[config.mk]
export PLATFORM = ihp-sg13g2
export DESIGN_NAME = float_unpack_stage
export DESIGN_NICKNAME = d
export VERILOG_FILES = /design/src/rtl/float_unpack_stage.sv
export SDC_FILE = /design/constraint.sdc
export NUM_CORES = 1
export LEC_CHECK = 0
export BUFFER_PORTS_ARGS = -buffer_cell sg13g2_buf_2
export CORE_UTILIZATION = 45
export CTS_CLUSTER_DIAMETER = 120
export DETAILED_ROUTE_END_ITERATION = 10
export PLACE_DENSITY = 0.81
export SLEW_MARGIN = 30
export SYNTH_ARGS = -nofsm -noshare
export SYNTH_HDL_FRONTEND = slang
export SYNTH_SLANG_ARGS = --single-unit
[constraint.sdc]
create_clock -name clock -period 2.9 [get_ports clock]
set_clock_uncertainty 0.15 [all_clocks]
set_input_delay 0.435 -clock clock [delete_from_list [all_inputs] [get_ports clock]]
set_output_delay 0.435 -clock clock [all_outputs]
set_load 0.1 [all_outputs]
[src/rtl/float_unpack_stage.sv]
// ---------------------------------------------------------------------------
// float_unpack_stage
//
// Two-stage pipelined unpacker for packed IEEE-754 words. S1 captures the raw
// word; the S1->S2 transfer splits it into sign/exponent/significand and
// classifies it. All io_out_* ports come straight from S2 registers.
//
// Ports:
//   clock               single clock, rising edge
//   reset               asynchronous, active-low reset
//   io_in_valid/ready   input stream handshake
//   io_in_bits          packed word {sign, exponent[EXP_W], significand[SIG_W]}
//   io_flush            synchronous drop of both pipeline stages
//   io_out_valid/ready  output stream handshake
//   io_out_sign         sign field
//   io_out_exponent     exponent field
//   io_out_significand  significand field
//   io_out_class        0=zero 1=subnormal 2=normal 3=inf 4=qNaN 5=sNaN
//
// Optional build macro FLOAT_UNPACK_STATS_EN adds:
//   io_stats_clear      synchronous clear of both counters (wins over increment)
//   io_nan_count        saturating count of delivered NaN bundles
//   io_subnormal_count  saturating count of delivered subnormal bundles
// ---------------------------------------------------------------------------
module float_unpack_stage #(
  parameter int EXP_W = 8,
  parameter int SIG_W = 23
) (
  input  logic                   clock,
  input  logic                   reset,
  input  logic                   io_in_valid,
  output logic                   io_in_ready,
  input  logic [EXP_W+SIG_W:0]   io_in_bits,
  input  logic                   io_flush,
`ifdef FLOAT_UNPACK_STATS_EN
  input  logic                   io_stats_clear,
  output logic [15:0]            io_nan_count,
  output logic [15:0]            io_subnormal_count,
`endif
  output logic                   io_out_valid,
  input  logic                   io_out_ready,
  output logic                   io_out_sign,
  output logic [EXP_W-1:0]       io_out_exponent,
  output logic [SIG_W-1:0]       io_out_significand,
  output logic [2:0]             io_out_class
);

  localparam int IN_W = 1 + EXP_W + SIG_W;

  localparam logic [2:0] CLS_ZERO   = 3'd0;
  localparam logic [2:0] CLS_SUBNRM = 3'd1;
  localparam logic [2:0] CLS_NORMAL = 3'd2;
  localparam logic [2:0] CLS_INF    = 3'd3;
  localparam logic [2:0] CLS_QNAN   = 3'd4;
  localparam logic [2:0] CLS_SNAN   = 3'd5;

  // Field classification; the significand MSB is the quiet bit for NaNs.
  function automatic logic [2:0] classify(input logic [EXP_W-1:0] e,
                                          input logic [SIG_W-1:0] s);
    logic [2:0] c;
    c = CLS_NORMAL;
    if (e == {EXP_W{1'b0}}) begin
      if (s == {SIG_W{1'b0}}) begin
        c = CLS_ZERO;
      end else begin
        c = CLS_SUBNRM;
      end
    end else if (e == {EXP_W{1'b1}}) begin
      if (s == {SIG_W{1'b0}}) begin
        c = CLS_INF;
      end else if (s[SIG_W-1]) begin
        c = CLS_QNAN;
      end else begin
        c = CLS_SNAN;
      end
    end else begin
      c = CLS_NORMAL;
    end
    return c;
  endfunction

  logic            s1_valid_r;
  logic [IN_W-1:0] s1_word_r;
  logic            s2_valid_r;
  logic            s2_sign_r;
  logic [EXP_W-1:0] s2_exp_r;
  logic [SIG_W-1:0] s2_sig_r;
  logic [2:0]      s2_class_r;

  logic            s2_free_s;
  logic            s1_free_s;
  logic            in_fire_s;
  logic            s1_adv_s;
  logic            out_fire_s;
  logic [EXP_W-1:0] s1_exp_s;
  logic [SIG_W-1:0] s1_sig_s;
  logic [2:0]      s1_class_s;

  // Handshake and decode terms; io_in_ready intentionally sees io_out_ready.
  always_comb begin
    s2_free_s  = !s2_valid_r || io_out_ready;
    s1_free_s  = !s1_valid_r || s2_free_s;
    in_fire_s  = io_in_valid && s1_free_s;
    s1_adv_s   = s1_valid_r && s2_free_s;
    out_fire_s = s2_valid_r && io_out_ready;
    s1_exp_s   = s1_word_r[IN_W-2 -: EXP_W];
    s1_sig_s   = s1_word_r[SIG_W-1:0];
    s1_class_s = classify(s1_exp_s, s1_sig_s);
  end

  assign io_in_ready = s1_free_s;

  // S1 stage: raw word capture. Flush drops valid and leaves data untouched.
  always_ff @(posedge clock or negedge reset) begin
    if (!reset) begin
      s1_valid_r <= 1'b0;
      s1_word_r  <= {IN_W{1'b0}};
    end else if (io_flush) begin
      s1_valid_r <= 1'b0;
    end else if (in_fire_s) begin
      s1_valid_r <= 1'b1;
      s1_word_r  <= io_in_bits;
    end else if (s1_adv_s) begin
      s1_valid_r <= 1'b0;
    end else begin
      s1_valid_r <= s1_valid_r;
    end
  end

  // S2 stage: decoded fields and class, which are the output registers.
  always_ff @(posedge clock or negedge reset) begin
    if (!reset) begin
      s2_valid_r <= 1'b0;
      s2_sign_r  <= 1'b0;
      s2_exp_r   <= {EXP_W{1'b0}};
      s2_sig_r   <= {SIG_W{1'b0}};
      s2_class_r <= CLS_ZERO;
    end else if (io_flush) begin
      s2_valid_r <= 1'b0;
    end else if (s1_adv_s) begin
      s2_valid_r <= 1'b1;
      s2_sign_r  <= s1_word_r[IN_W-1];
      s2_exp_r   <= s1_exp_s;
      s2_sig_r   <= s1_sig_s;
      s2_class_r <= s1_class_s;
    end else if (out_fire_s) begin
      s2_valid_r <= 1'b0;
    end else begin
      s2_valid_r <= s2_valid_r;
    end
  end

  assign io_out_valid       = s2_valid_r;
  assign io_out_sign        = s2_sign_r;
  assign io_out_exponent    = s2_exp_r;
  assign io_out_significand = s2_sig_r;
  assign io_out_class       = s2_class_r;

`ifdef FLOAT_UNPACK_STATS_EN
  logic [15:0] nan_cnt_r;
  logic [15:0] sub_cnt_r;
  logic        nan_inc_s;
  logic        sub_inc_s;

  // A handshake coincident with a flush still counts as delivered.
  always_comb begin
    nan_inc_s = out_fire_s && ((s2_class_r == CLS_QNAN) || (s2_class_r == CLS_SNAN));
    sub_inc_s = out_fire_s && (s2_class_r == CLS_SUBNRM);
  end

  // Saturating NaN counter.
  always_ff @(posedge clock or negedge reset) begin
    if (!reset) begin
      nan_cnt_r <= 16'd0;
    end else if (io_stats_clear) begin
      nan_cnt_r <= 16'd0;
    end else if (nan_inc_s && (nan_cnt_r != 16'hFFFF)) begin
      nan_cnt_r <= nan_cnt_r + 16'd1;
    end else begin
      nan_cnt_r <= nan_cnt_r;
    end
  end

  // Saturating subnormal counter.
  always_ff @(posedge clock or negedge reset) begin
    if (!reset) begin
      sub_cnt_r <= 16'd0;
    end else if (io_stats_clear) begin
      sub_cnt_r <= 16'd0;
    end else if (sub_inc_s && (sub_cnt_r != 16'hFFFF)) begin
      sub_cnt_r <= sub_cnt_r + 16'd1;
    end else begin
      sub_cnt_r <= sub_cnt_r;
    end
  end

  assign io_nan_count       = nan_cnt_r;
  assign io_subnormal_count = sub_cnt_r;
`endif

endmodule

==> impl_metrics.prom, run 1 <==
# TYPE chip_impl_metric gauge
chip_impl_info{name="status",value="complete, but fails checks"} 1
chip_impl_info{name="failed_checks",value="max-fanout violations"} 1
chip_impl_metric{name="worst-endpoint-required",unit="ns"} 2.32
chip_impl_metric{name="cap_viol_max_count",unit=""} 0
chip_impl_info{name="hold_path.class",value="in2reg"} 1
chip_impl_metric{name="drive_above_1_share",unit=""} 0.334
chip_impl_metric{name="wl_metal2",unit="microns"} 4500
chip_impl_metric{name="worst_ep_arrival_time",unit="ns"} 0.95
chip_impl_metric{name="die-area",unit="sq um"} 20000
chip_impl_metric{name="drv_slew",unit=""} 0
chip_impl_metric{name="period_needed",unit="ns"} 1.53
chip_impl_metric{name="dieWidth",unit="microns"} 141
chip_impl_info{name="worst_hold_path.endpoint",value="s1_valid_r"} 1
chip_impl_metric{name="placeableCoreArea",unit="sq um"} 10800
chip_impl_metric{name="fraction_of_synthesized_cell_area_taken_by_the_top_area_cell_type",unit=""} 0.665
chip_impl_metric{name="effective_utilization_at_floorplan",unit=""} 0.472
chip_impl_metric{name="ff2ff_path_depth",unit=""} 6
chip_impl_info{name="r2r-end",value="s1_word_r[27]"} 1
chip_impl_metric{name="area.growth.synth_to_final",unit="%"} 20.3
chip_impl_info{name="cp_top_family",value="buffers and inverters"} 1
chip_impl_metric{name="synth.distinct_cells",unit=""} 23
chip_impl_metric{name="grt_pass1_wl",unit="microns"} 13200
chip_impl_info{name="synth_top_flop_cell",value="dfrbpq_1"} 1
chip_impl_metric{name="firstDrtPassIters",unit=""} 4
chip_impl_metric{name="io_buffers",unit=""} 73
chip_impl_info{name="critical_path.startpoint_type",value="primary input"} 1
chip_impl_metric{name="postSynthCellCount",unit=""} 176
chip_impl_metric{name="cts_hold_buffers",unit=""} 0
chip_impl_info{name="post_synth_main_area_contributors",value="dfrbpq_1 (66%), mux2_1 (22%), buf_16 (2.7%)"} 1
chip_impl_metric{name="max_slew.worst_pin.slew",unit="ns"} 0.387
chip_impl_metric{name="n_tap_cell",unit=""} 0
chip_impl_info{name="top_post_synthesis_cells_by_count",value="dfrbpq_1 (69), mux2_1 (61), nor4_1 (7), o21ai_1 (4)"} 1
chip_impl_info{name="grt_setup_unrepaired",value="false"} 1
chip_impl_metric{name="cts-buffers-inserted",unit=""} 17
chip_impl_metric{name="fp.dieH",unit="microns"} 141
chip_impl_metric{name="globalRouteTotalUtil",unit=""} 0.0619
chip_impl_metric{name="ratio_of_final_minimum_period_to_clock_period",unit=""} 0.528
chip_impl_metric{name="detail_route.wl_per_cell",unit="microns"} 29.9
chip_impl_metric{name="dpl-instance-area",unit="sq um"} 5660
chip_impl_metric{name="worst_ir_drop_vdd",unit="mV"} 3.66
chip_impl_metric{name="fillerInstances",unit=""} 551
chip_impl_metric{name="cp_num_cells",unit=""} 4
chip_impl_metric{name="detailroute.wirelength.metal4",unit="microns"} 45
chip_impl_info{name="path_class",value="in2out"} 1
chip_impl_metric{name="setup-tns-final",unit="ns"} 0
chip_impl_metric{name="post_synthesis_sequential_element_count",unit=""} 69
chip_impl_metric{name="gp_congestion",unit=""} 0.490
chip_impl_info{name="cts_root_buf",value="buf_4"} 1
chip_impl_metric{name="detail_route.iter0.violations",unit=""} 76
chip_impl_metric{name="final_global_route_overflow_total",unit=""} 0
chip_impl_info{name="regToRegStartpoint",value="io_out_valid"} 1
chip_impl_metric{name="total_wirelength",unit="microns"} 8570
chip_impl_info{name="hold_path.startpoint",value="io_flush"} 1
chip_impl_metric{name="clock_tree_sinks",unit=""} 69
chip_impl_info{name="yosys.cell_count.top_type",value="dfrbpq_1"} 1
chip_impl_metric{name="detail_route.vias_per_cell",unit=""} 5.81
chip_impl_metric{name="cts.htree.levels",unit=""} 4
chip_impl_metric{name="critPathMaxFanout",unit=""} 3
chip_impl_metric{name="pwr_density_cell",unit="nW/um^2"} 502
chip_impl_metric{name="finalSetupViolations",unit=""} 0
chip_impl_metric{name="rrSetupSlack",unit="ns"} 1.41
chip_impl_metric{name="post-route-cell-area",unit="sq um"} 6110
chip_impl_metric{name="critical-path-max-stage-delay",unit="ns"} 0.20
chip_impl_metric{name="synth.avg_cell_area",unit="sq um"} 28.9
chip_impl_metric{name="synth-warning-count",unit=""} 1
chip_impl_metric{name="synth_nets",unit=""} 213
chip_impl_metric{name="clkLatencyLatePin",unit="ns"} 0.33
chip_impl_metric{name="drc_errors",unit=""} 0
chip_impl_metric{name="first_global_vias",unit=""} 1915
chip_impl_metric{name="post-dp-hpwl",unit="microns"} 6730
chip_impl_metric{name="finalPower",unit="W"} 0.00307
chip_impl_info{name="worst_setup_path_end_kind",value="primary output"} 1
chip_impl_metric{name="relSlewSlack",unit=""} 0.846
chip_impl_metric{name="grt_start_max_net_pins",unit=""} 17
chip_impl_metric{name="drt.antenna.violating_nets",unit=""} 0
chip_impl_metric{name="cts_buffer_depth",unit=""} 2
chip_impl_info{name="crit_top_cell",value="buf_2"} 1
chip_impl_metric{name="clock.fmax",unit="GHz"} 0.654
chip_impl_metric{name="dr_total_vias",unit=""} 1668
chip_impl_metric{name="hold_path_depth",unit=""} 2
chip_impl_metric{name="num_io_pins",unit=""} 74
chip_impl_info{name="critical_path_cell_with_the_highest_stage_delay",value="buf_2"} 1
chip_impl_metric{name="cts_repair_resize_count",unit=""} 0
chip_impl_metric{name="power.leakage",unit="nW"} 339
chip_impl_metric{name="core.rowCount",unit=""} 27
chip_impl_metric{name="postCtsSetupBuffers",unit=""} 0
chip_impl_metric{name="finalNetCount",unit=""} 315
chip_impl_metric{name="wl_metal3",unit="microns"} 4020
chip_impl_metric{name="number_of_antenna_violations_at_the_first_check_in_global_routing",unit=""} 0
chip_impl_metric{name="syn-cell-area",unit="sq um"} 5080
chip_impl_metric{name="share_of_synthesized_area_occupied_by_flip_flops_and_latches",unit=""} 0.665
chip_impl_metric{name="antenna-diode-count",unit=""} 0
chip_impl_metric{name="critPathBufInv",unit=""} 2
chip_impl_metric{name="final_hold_viol_count",unit=""} 0
chip_impl_info{name="critical_path_cell_by_cell",value="buf_2, nand2b_2, or2_2, buf_2"} 1
chip_impl_info{name="yosysTopAreaCell",value="dfrbpq_1"} 1
chip_impl_metric{name="utilization",unit=""} 0.567
chip_impl_info{name="tritoncts",value="built"} 1
chip_impl_metric{name="clkSlewWorstSetupHoldPaths",unit="ns"} 0.03
chip_impl_metric{name="number_of_max_fanout_violations_in_the_final_report",unit=""} 1
kinds of logic (layout without fill, tap and decap cells):
| logic type | Yosys count | count (layout) | share of synthesized area |
|---|---|---|---|
| and+or+nand+nor | 22 | 22 | 0.0439 |
| buffers and inverters | 13 | 124 | 0.0485 |
| AOI/OAI and AO/OA | 9 | 9 | 0.0171 |
| muxes | 63 | 63 | 0.226 |
| DFF | 69 | 69 | 0.665 |
how the worst max path moves through the flow:
stage | slack [ns] | startpoint | to
after global placement | 1.10 | io_out_ready | io_out_class[1]
after global routing | 1.31 | io_out_valid | s1_word_r[27]
final | 1.37 | io_out_ready | io_in_ready
after CTS | 1.37 | io_out_ready | io_in_ready
after floorplan | 1.33 | io_out_valid | s1_word_r[23]
after detailed placement | 1.06 | io_out_ready | s1_word_r[27]
placed cells by master (no fill, tap or decap):
cell	synthesis	final
buf_2	2	74
dfrbpq_1	69	69
mux2_1	61	61
buf_1	1	18
buf_8	2	16
inv_1	3	14
nor4_1	7	7
o21ai_1	4	4
nand4_1	3	3
nand2_1	3	3
a21oi_1	3	3
nand3b_1	2	2
and2_1	2	2
nor2_1	2	2
mux2_2	2	2
inv_2	1	1
nand2b_2	1	1
or2_2	1	1
nor3_1	1	1
a21o_1	1	1
a22oi_1	1	1
buf_4	1	1
registers in the layout, summed over array words and instances, names as in the netlist:
signal	count
io_out_class	3
s1_valid_r	1
io_out_valid	1
s1_word_r	32
io_out_sign	1
io_out_exponent	8
io_out_significand	23
cell type report:
type,instances,area (sq um),area share
Timing Repair Buffer,92,802,0.131
Inverter,4,23.6,0.00386
Multi-Input combinational cell,94,1460,0.238
Clock buffer,17,392,0.0641
Clock inverter,11,59.9,0.00979
Sequential cell,69,3380,0.553
layer usage:
layer,vias up,track usage,part of all wire
Metal5,-,0,0
Metal4,0,0,0.0053
Metal3,10,0.106,0.47
Metal2,754,0.146,0.53
Metal1,904,-,-
power breakdown:
group	internal, W	switching [W]	total, W
sequential	0.00154	0.0000811	0.00162
clock	0.000426	0.000257	0.000683
combinational	0.000196	0.000570	0.000766
worst reg2reg max path: cells and delay by family, from the launching register on:
kind	cells	stage delay [ns]
buf+inv	2	0.44
flops	1	0.18
mux	1	0.18
simple gates	3	0.42
stage by stage:
stage | hold WS [ns] | setup WS [ns] | instances
finish | 0.0909 | 1.37 | 287
global route | 0.0650 | 1.31 | 287
CTS | 0.0756 | 1.37 | 287
detailed placement | 0.140 | 1.06 | 259
global placement | 0.126 | 1.10 | 259
floorplan | 0.120 | 1.33 | 176
(Power assumes the default switching activity.)
==> run 2: changes to the inputs <==
==> constraint.sdc (replaced) <==
create_clock -name clock -period 1.6 [get_ports clock]
set_clock_uncertainty 0.15 [all_clocks]
set_input_delay 0.24 -clock clock [delete_from_list [all_inputs] [get_ports clock]]
set_output_delay 0.24 -clock clock [all_outputs]
set_load 0.1 [all_outputs]
==> run 2 against run 1 <==
The flow still finishes with violations (max-fanout violations). Count of clock-buffer cells in the layout stayed put. Combinational power rose by 91%. Via count rose by 8.5%. Global-route usage grew 0.44 points. Register-to-register slack got worse by 1.1 ns. Sequential power grew 82%. Clock power up 80%. Critical path depth is 1 higher. Power is 84% higher. Non-clock buffer count is 41 higher. Sequential share of layout area decreased by 5.6 points. Utilization grew 6.4 points. Critical path type is now in2reg. Critical endpoint is now s1_word_r[5]. Largest cell class unchanged.
==> impl_metrics.prom, run 2 (synthesized netlist as in run 1, its figures left out) <==
# TYPE chip_impl_metric gauge
chip_impl_info{name="final_cell_mix",value="buf_2 (78), dfrbpq_1 (69), mux2_1 (61)"} 1
chip_impl_metric{name="cap_viol_max_count",unit=""} 0
chip_impl_metric{name="relSlewSlack",unit=""} 0.891
chip_impl_metric{name="finalPower",unit="W"} 0.00564
chip_impl_metric{name="clkLatencyLatePin",unit="ns"} 0.33
chip_impl_metric{name="cts_buffer_depth",unit=""} 2
chip_impl_info{name="mostFrequentLayoutCell",value="buf_2"} 1
chip_impl_metric{name="antenna-diode-count",unit=""} 0
chip_impl_info{name="tritoncts",value="built"} 1
chip_impl_metric{name="worst_ir_drop_vdd",unit="mV"} 9.40
chip_impl_info{name="path_class",value="in2reg"} 1
chip_impl_metric{name="largest_reg_flops",unit=""} 32
chip_impl_metric{name="globalRouteTotalUtil",unit=""} 0.0663
chip_impl_info{name="critical_path_cell_by_cell",value="dlygate4sd3_1, buf_2, nand3b_1, buf_1, mux2_1"} 1
chip_impl_metric{name="pwr_density_cell",unit="nW/um^2"} 829
chip_impl_metric{name="core.rowCount",unit=""} 27
chip_impl_metric{name="gp_congestion",unit=""} 0.495
chip_impl_metric{name="total_switching_power",unit="W"} 0.00166
chip_impl_info{name="cp_top_family",value="buffers and inverters"} 1
chip_impl_metric{name="fp.dieH",unit="microns"} 141
chip_impl_metric{name="n_tap_cell",unit=""} 0
chip_impl_metric{name="drc_errors",unit=""} 0
chip_impl_metric{name="critPathBufInv",unit=""} 3
chip_impl_metric{name="combPwrFrac",unit=""} 0.259
chip_impl_metric{name="die-area",unit="sq um"} 20000
chip_impl_metric{name="drt.antenna.violating_nets",unit=""} 0
chip_impl_metric{name="number_of_max_fanout_violations_in_the_final_report",unit=""} 1
chip_impl_metric{name="area.growth.synth_to_final",unit="%"} 33.8
chip_impl_metric{name="effective_utilization_at_floorplan",unit=""} 0.472
chip_impl_metric{name="clock.fmax",unit="GHz"} 0.756
chip_impl_metric{name="finalSetupViolations",unit=""} 0
chip_impl_metric{name="final_global_route_overflow_total",unit=""} 0
chip_impl_metric{name="grt_start_max_net_pins",unit=""} 17
chip_impl_info{name="failed_checks",value="max-fanout violations"} 1
chip_impl_metric{name="setup-tns-final",unit="ns"} 0
chip_impl_metric{name="cts.htree.levels",unit=""} 4
chip_impl_metric{name="dieWidth",unit="microns"} 141
chip_impl_metric{name="place_ws",unit="ns"} 0.181
chip_impl_info{name="critical_path.startpoint_type",value="primary input"} 1
chip_impl_metric{name="post-dp-hpwl",unit="microns"} 6730
chip_impl_metric{name="clkSlewWorstSetupHoldPaths",unit="ns"} 0.03
chip_impl_info{name="largest_register",value="s1_word_r"} 1
chip_impl_info{name="status",value="complete, but fails checks"} 1
chip_impl_metric{name="grt_pass1_wl",unit="microns"} 14200
chip_impl_metric{name="detail_route.iter0.violations",unit=""} 122
chip_impl_metric{name="cts_repair_resize_count",unit=""} 0
chip_impl_metric{name="detail_route.vias_per_cell",unit=""} 5.52
chip_impl_metric{name="critPathMaxFanout",unit=""} 8
chip_impl_metric{name="period_needed",unit="ns"} 1.32
chip_impl_metric{name="worst-endpoint-required",unit="ns"} 1.66
chip_impl_metric{name="total_wirelength",unit="microns"} 9000
chip_impl_metric{name="worst_slack",unit="ns"} 0.276
chip_impl_metric{name="worst_ep_arrival_time",unit="ns"} 1.38
chip_impl_metric{name="power.leakage",unit="nW"} 310
chip_impl_info{name="cts_root_buf",value="buf_4"} 1
chip_impl_metric{name="detail_route.wl_per_cell",unit="microns"} 27.4
chip_impl_metric{name="io_buffers",unit=""} 73
chip_impl_metric{name="placeableCoreArea",unit="sq um"} 10800
chip_impl_metric{name="postCtsSetupBuffers",unit=""} 0
chip_impl_metric{name="p_seq_frac",unit=""} 0.522
chip_impl_metric{name="drive_above_1_share",unit=""} 0.317
chip_impl_info{name="worst_setup_path_end_kind",value="register"} 1
chip_impl_metric{name="drv_slew",unit=""} 0
chip_impl_metric{name="dr_total_vias",unit=""} 1809
chip_impl_metric{name="power_frac_clock",unit=""} 0.219
chip_impl_metric{name="netSwitchingFraction",unit=""} 0.295
chip_impl_info{name="critical_path_cell_with_the_highest_stage_delay",value="dlygate4sd3_1"} 1
chip_impl_metric{name="cts-buffers-inserted",unit=""} 17
chip_impl_metric{name="ratio_of_final_minimum_period_to_clock_period",unit=""} 0.827
chip_impl_metric{name="cellInternalPower",unit="W"} 0.00398
chip_impl_metric{name="final.hold.worst_slack",unit="ns"} 0.0798
chip_impl_metric{name="num_io_pins",unit=""} 74
chip_impl_metric{name="first_global_vias",unit=""} 2068
chip_impl_metric{name="firstDrtPassIters",unit=""} 4
chip_impl_metric{name="critical-path-max-stage-delay",unit="ns"} 0.36
chip_impl_metric{name="clock_tree_sinks",unit=""} 69
chip_impl_metric{name="number_of_antenna_violations_at_the_first_check_in_global_routing",unit=""} 0
chip_impl_metric{name="max_slew.worst_pin.slew",unit="ns"} 0.274
chip_impl_info{name="hold_path.class",value="in2reg"} 1
chip_impl_metric{name="final_hold_viol_count",unit=""} 0
chip_impl_metric{name="finalNetCount",unit=""} 356
chip_impl_info{name="grt_setup_unrepaired",value="false"} 1
chip_impl_metric{name="fillerInstances",unit=""} 497
==> run 2: cell count changes in the layout (fill, tap and decap cells not counted) <==
cell and change:
buf_2 +4, buf_1 -3, buf_8 +3, dlygate4sd3_1 +36, buf_4 +1
==> run 2: final cells by class <==
| class | instances | area, sq um | share of cell area |
|---|---|---|---|
| Sequential cell | 69 | 3380 | 0.497 |
| Timing Repair Buffer | 133 | 1490 | 0.219 |
| Multi-Input combinational cell | 94 | 1460 | 0.214 |
| Clock buffer | 17 | 392 | 0.0576 |
| Clock inverter | 11 | 59.9 | 0.00880 |
| Inverter | 4 | 23.6 | 0.00347 |
==> run 2: power groups by stage <==
stage | Combinational (W) | Clock, W | Sequential [W]
4_1_cts | 0.00147 | 0.00125 | 0.00295
3_5_place_dp | 0.00141 | 0 | 0.00296
6_report | 0.00146 | 0.00123 | 0.00295
2_1_floorplan | 0.000263 | 0 | 0.00379
5_1_grt | 0.00152 | 0.00134 | 0.00298
3_3_place_gp | 0.00140 | 0 | 0.00296
==> run 2: worst register-to-register path, stage by stage (launching register included) <==
cell      delay, ns
dfrbpq_1       0.18
nand2b_2       0.04
or2_2          0.09
nand3b_1       0.25
buf_1          0.25
mux2_1         0.18
==> run 2: what timing repair did <==
action	4_1_cts	5_1_grt
hold endpoints to repair	37	0
hold buffers	36	0
setup endpoints to repair	0	0
==> run 2: routing by layer <==
| layer | global-route usage | vias to the layer above | wire (microns) |
|---|---|---|---|
| Metal3 | 0.105 | 6 | 3980 |
| Metal2 | 0.167 | 814 | 5000 |
| Metal4 | 0 | 0 | 21 |
| Metal1 | - | 989 | - |
| Metal5 | 0 | - | 0 |
==> run 2: through the flow <==
step / instances / area (sq um) / util
after CTS: 328 / 6800 / 0.631
final: 328 / 6800 / 0.631
after floorplan: 176 / 5080 / -
after global routing: 328 / 6800 / 0.631
after global placement: 264 / 5760 / 0.535
after detailed placement: 264 / 5760 / 0.535
==> run 2: worst paths after layout <==
path | start | end | slack [ns] | depth (start not counted)
max in group asynchronous | reset | s1_word_r[1] | 0.55 | 4
max | io_flush | s1_word_r[5] | 0.28 | 5
max reg2reg | io_out_valid | s1_word_r[5] | 0.34 | 5
min in group asynchronous | reset | io_out_exponent[4] | 0.34 | 2
min | io_out_ready | s1_valid_r | 0.08 | 4
min reg2reg | io_out_significand[22] | io_out_significand[22] | 0.15 | 2
==> run 3: changes to the inputs <==
--- a/config.mk
+++ b/config.mk
@@ -5,11 +5,12 @@
 export SDC_FILE = /design/constraint.sdc
 export NUM_CORES = 1
 export LEC_CHECK = 0
+export ABC_AREA = 1
 export BUFFER_PORTS_ARGS = -buffer_cell sg13g2_buf_2
 export CORE_UTILIZATION = 45
 export CTS_CLUSTER_DIAMETER = 120
 export DETAILED_ROUTE_END_ITERATION = 10
-export PLACE_DENSITY = 0.81
+export PLACE_DENSITY = 0.83
 export SLEW_MARGIN = 30
 export SYNTH_ARGS = -nofsm -noshare
 export SYNTH_HDL_FRONTEND = slang
==> constraint.sdc (replaced) <==
create_clock -name clock -period 1.1 [get_ports clock]
set_clock_uncertainty 0.15 [all_clocks]
set_input_delay 0.165 -clock clock [delete_from_list [all_inputs] [get_ports clock]]
set_output_delay 0.165 -clock clock [all_outputs]
set_load 0.1 [all_outputs]
==> run 3 against run 2 <==
The flow finishes with violations (negative hold slack, max-fanout violations, negative setup slack). Non-clock buffer count is 24 higher. Combinational power is 52% higher. Die area is 3.4% higher. Count of clock-buffer cells in the layout is 4 higher. Critical endpoint is now s1_word_r[11].
==> impl_metrics.prom, run 3 <==
# TYPE chip_impl_metric gauge
chip_impl_info{name="status",value="complete, but fails checks"} 1
chip_impl_info{name="failed_checks",value="negative hold slack, max-fanout violations, negative setup slack"} 1
chip_impl_metric{name="fraction_of_synthesized_cell_area_taken_by_the_top_area_cell_type",unit=""} 0.636
chip_impl_metric{name="largest_reg_flops",unit=""} 32
chip_impl_metric{name="worst_ep_arrival_time",unit="ns"} 1.26
chip_impl_metric{name="io_buffers",unit=""} 73
chip_impl_info{name="tritoncts",value="built"} 1
chip_impl_metric{name="synth-warning-count",unit=""} 1
chip_impl_info{name="critical_path.startpoint_type",value="register"} 1
chip_impl_metric{name="detail_route.vias_per_cell",unit=""} 5.32
chip_impl_metric{name="first_global_vias",unit=""} 2420
chip_impl_metric{name="hold_path_depth",unit=""} 5
chip_impl_metric{name="finalSetupViolations",unit=""} 44
chip_impl_metric{name="cts.htree.levels",unit=""} 4
chip_impl_metric{name="pwr_density_cell",unit="nW/um^2"} 1040
chip_impl_metric{name="relSlewSlack",unit=""} 0.913
chip_impl_metric{name="area.growth.synth_to_final",unit="%"} 49.2
chip_impl_info{name="top_post_synthesis_cells_by_count",value="dfrbpq_1 (69), nor2_1 (38), nand2_1 (32), mux2_1 (30), inv_1 (22)"} 1
chip_impl_info{name="path_class",value="reg2reg"} 1
chip_impl_metric{name="dieWidth",unit="microns"} 144
chip_impl_metric{name="num_io_pins",unit=""} 74
chip_impl_metric{name="n_tap_cell",unit=""} 0
chip_impl_metric{name="setup-tns-final",unit="ns"} -2.33
chip_impl_metric{name="clock.fmax",unit="GHz"} 0.836
chip_impl_metric{name="placeableCoreArea",unit="sq um"} 11400
chip_impl_metric{name="syn-cell-area",unit="sq um"} 5310
chip_impl_metric{name="postSynthCellCount",unit=""} 249
chip_impl_info{name="hold_path.class",value="in2reg"} 1
chip_impl_metric{name="worst_slack",unit="ns"} -0.0955
chip_impl_metric{name="drt.antenna.violating_nets",unit=""} 0
chip_impl_metric{name="final_hold_viol_count",unit=""} 2
chip_impl_metric{name="cap_viol_max_count",unit=""} 0
chip_impl_metric{name="max_slew.worst_pin.slew",unit="ns"} 0.218
chip_impl_metric{name="gp_congestion",unit=""} 0.502
chip_impl_metric{name="total_wirelength",unit="microns"} 10900
chip_impl_metric{name="ratio_of_final_minimum_period_to_clock_period",unit=""} 1.09
chip_impl_metric{name="number_of_antenna_violations_at_the_first_check_in_global_routing",unit=""} 0
chip_impl_metric{name="drv_slew",unit=""} 0
chip_impl_metric{name="critical-path-max-stage-delay",unit="ns"} 0.19
chip_impl_metric{name="final.hold.worst_slack",unit="ns"} -0.0208
chip_impl_metric{name="clkSlewWorstSetupHoldPaths",unit="ns"} 0.03
chip_impl_metric{name="cp_num_cells",unit=""} 8
chip_impl_info{name="largest_register",value="s1_word_r"} 1
chip_impl_metric{name="number_of_max_fanout_violations_in_the_final_report",unit=""} 1
chip_impl_metric{name="detail_route.iter0.violations",unit=""} 178
chip_impl_metric{name="effective_utilization_at_floorplan",unit=""} 0.465
chip_impl_metric{name="cts-buffers-inserted",unit=""} 17
chip_impl_info{name="synth_top_flop_cell",value="dfrbpq_1"} 1
chip_impl_info{name="cp_top_family",value="buffers and inverters"} 1
chip_impl_metric{name="worst-endpoint-required",unit="ns"} 1.17
chip_impl_metric{name="cts_buffer_depth",unit=""} 2
chip_impl_metric{name="synth_nets",unit=""} 286
chip_impl_metric{name="critPathMaxFanout",unit=""} 6
chip_impl_info{name="worst_setup_path_end_kind",value="register"} 1
chip_impl_metric{name="synth.avg_cell_area",unit="sq um"} 21.3
chip_impl_metric{name="drive_above_1_share",unit=""} 0.378
chip_impl_info{name="mostFrequentLayoutCell",value="dfrbpq_1"} 1
chip_impl_metric{name="place_ws",unit="ns"} -0.0386
chip_impl_metric{name="clkLatencyLatePin",unit="ns"} 0.33
chip_impl_metric{name="dr_total_vias",unit=""} 2268
chip_impl_metric{name="finalPower",unit="W"} 0.00826
chip_impl_info{name="final_cell_mix",value="dfrbpq_1 (68), buf_2 (48), buf_4 (37)"} 1
chip_impl_metric{name="fp.dieH",unit="microns"} 144
chip_impl_metric{name="cts_hold_buffers",unit=""} 35
chip_impl_metric{name="post_synthesis_sequential_element_count",unit=""} 69
chip_impl_metric{name="finalNetCount",unit=""} 450
chip_impl_metric{name="firstDrtPassIters",unit=""} 4
chip_impl_info{name="critical_path_cell_with_the_highest_stage_delay",value="dfrbpq_2"} 1
chip_impl_metric{name="grt_pass1_wl",unit="microns"} 16300
chip_impl_info{name="critical_path_cell_by_cell",value="nor2b_2, nand2_2, buf_1, nand3b_1, buf_4, buf_16, buf_8, mux2_1"} 1
chip_impl_metric{name="core.rowCount",unit=""} 28
chip_impl_metric{name="grt_start_max_net_pins",unit=""} 17
chip_impl_metric{name="clock_tree_sinks",unit=""} 69
chip_impl_metric{name="antenna-diode-count",unit=""} 0
chip_impl_metric{name="detail_route.wl_per_cell",unit="microns"} 25.6
chip_impl_metric{name="utilization",unit=""} 0.694
chip_impl_metric{name="drc_errors",unit=""} 0
chip_impl_info{name="yosysTopAreaCell",value="dfrbpq_1"} 1
chip_impl_metric{name="critPathBufInv",unit=""} 4
chip_impl_metric{name="synth.distinct_cells",unit=""} 18
chip_impl_metric{name="post-dp-hpwl",unit="microns"} 7240
chip_impl_info{name="grt_setup_unrepaired",value="true"} 1
chip_impl_metric{name="worst_ir_drop_vdd",unit="mV"} 10.3
chip_impl_metric{name="final_global_route_overflow_total",unit=""} 0
chip_impl_metric{name="globalRouteTotalUtil",unit=""} 0.0734
chip_impl_metric{name="ff2ff_path_depth",unit=""} 8
chip_impl_metric{name="share_of_synthesized_area_occupied_by_flip_flops_and_latches",unit=""} 0.636
chip_impl_metric{name="power.leakage",unit="nW"} 302
chip_impl_info{name="yosys.cell_count.top_type",value="dfrbpq_1"} 1
chip_impl_info{name="cts_root_buf",value="buf_4"} 1
chip_impl_metric{name="die-area",unit="sq um"} 20600
chip_impl_info{name="post_synth_main_area_contributors",value="dfrbpq_1 (64%), mux2_1 (10%), nor2_1 (5.2%)"} 1
chip_impl_metric{name="period_needed",unit="ns"} 1.20
## run 3: changes by cell type after synthesis, moves of 2 or more
| cell | before | now |
|---|---|---|
| mux2_1 | 61 | 30 |
| nor2_1 | 2 | 38 |
| o21ai_1 | 4 | 17 |
| nor4_1 | 7 | 0 |
| a21oi_1 | 3 | 11 |
| and2_1 | 2 | 0 |
| buf_4 | 1 | 3 |
| mux2_2 | 2 | 0 |
| a21oi_2 | 0 | 10 |
| inv_1 | 3 | 22 |
| nand2_1 | 3 | 32 |
## run 3: per-layer routing
metal | track usage | vias up | routed length [microns]
Metal2 | 0.191 | 1028 | 6240
Metal4 | 0 | 0 | 74
Metal3 | 0.112 | 24 | 4590
Metal5 | 0 | - | 0
Metal1 | - | 1216 | -
## run 3: worst paths after layout
path / startpoint / end / slack (ns)
worst max-delay path: io_out_valid / s1_word_r[11] / -0.1
worst min-delay path: io_out_ready / s1_valid_r / -0.02
worst max register to register: io_out_valid / s1_word_r[11] / -0.1
worst min register to register: io_out_sign / io_out_sign / 0.14
max in group asynchronous: reset / s1_word_r[11] / 0.20
min in group asynchronous: reset / s1_word_r[26] / 0.31
## run 3: timing repair
action,4_1_cts,5_1_grt
gates cloned,0,0
hold endpoints to repair,37,2
setup buffers,8,6
resized for setup,32,59
pin swaps,2,3
setup endpoints to repair,27,94
## run 3: cells by family after synthesis
kind of cell / share of synthesized area
DFF: 0.636
and+or+nand+nor: 0.112
muxes: 0.102
buffers and inverters: 0.0748
AOI/OAI and AO/OA: 0.0751
## run 3: through the flow
step / area [sq um] / instances
6_report: 7930 / 426
3_5_place_dp: 6150 / 345
4_1_cts: 7540 / 420
3_3_place_gp: 6150 / 345
2_1_floorplan: 5390 / 249
5_1_grt: 7930 / 426
## run 3: report_power, final
part	internal [W]	switching, W	total, W
logic	0.000725	0.00149	0.00222
clock network	0.00117	0.000723	0.00189
registers	0.00396	0.000194	0.00416
total	0.00585	0.00241	0.00826
## run 3: worst register-to-register path: stages, from the launching register on
cell and delay (ns):
dfrbpq_2 0.19, nor2b_2 0.11, nand2_2 0.07, buf_1 0.07
nand3b_1 0.06, buf_4 0.13, buf_16 0.09, buf_8 0.08
mux2_1 0.15
## run 3: final cells by class
class / instances / area [sq um]
fill: 485 / 3500
sequential: 69 / 3380
timing repair buffer: 157 / 2300
multi-input combinational: 146 / 1650
clock buffer: 21 / 421
inverter: 22 / 123
clock inverter: 11 / 59.9
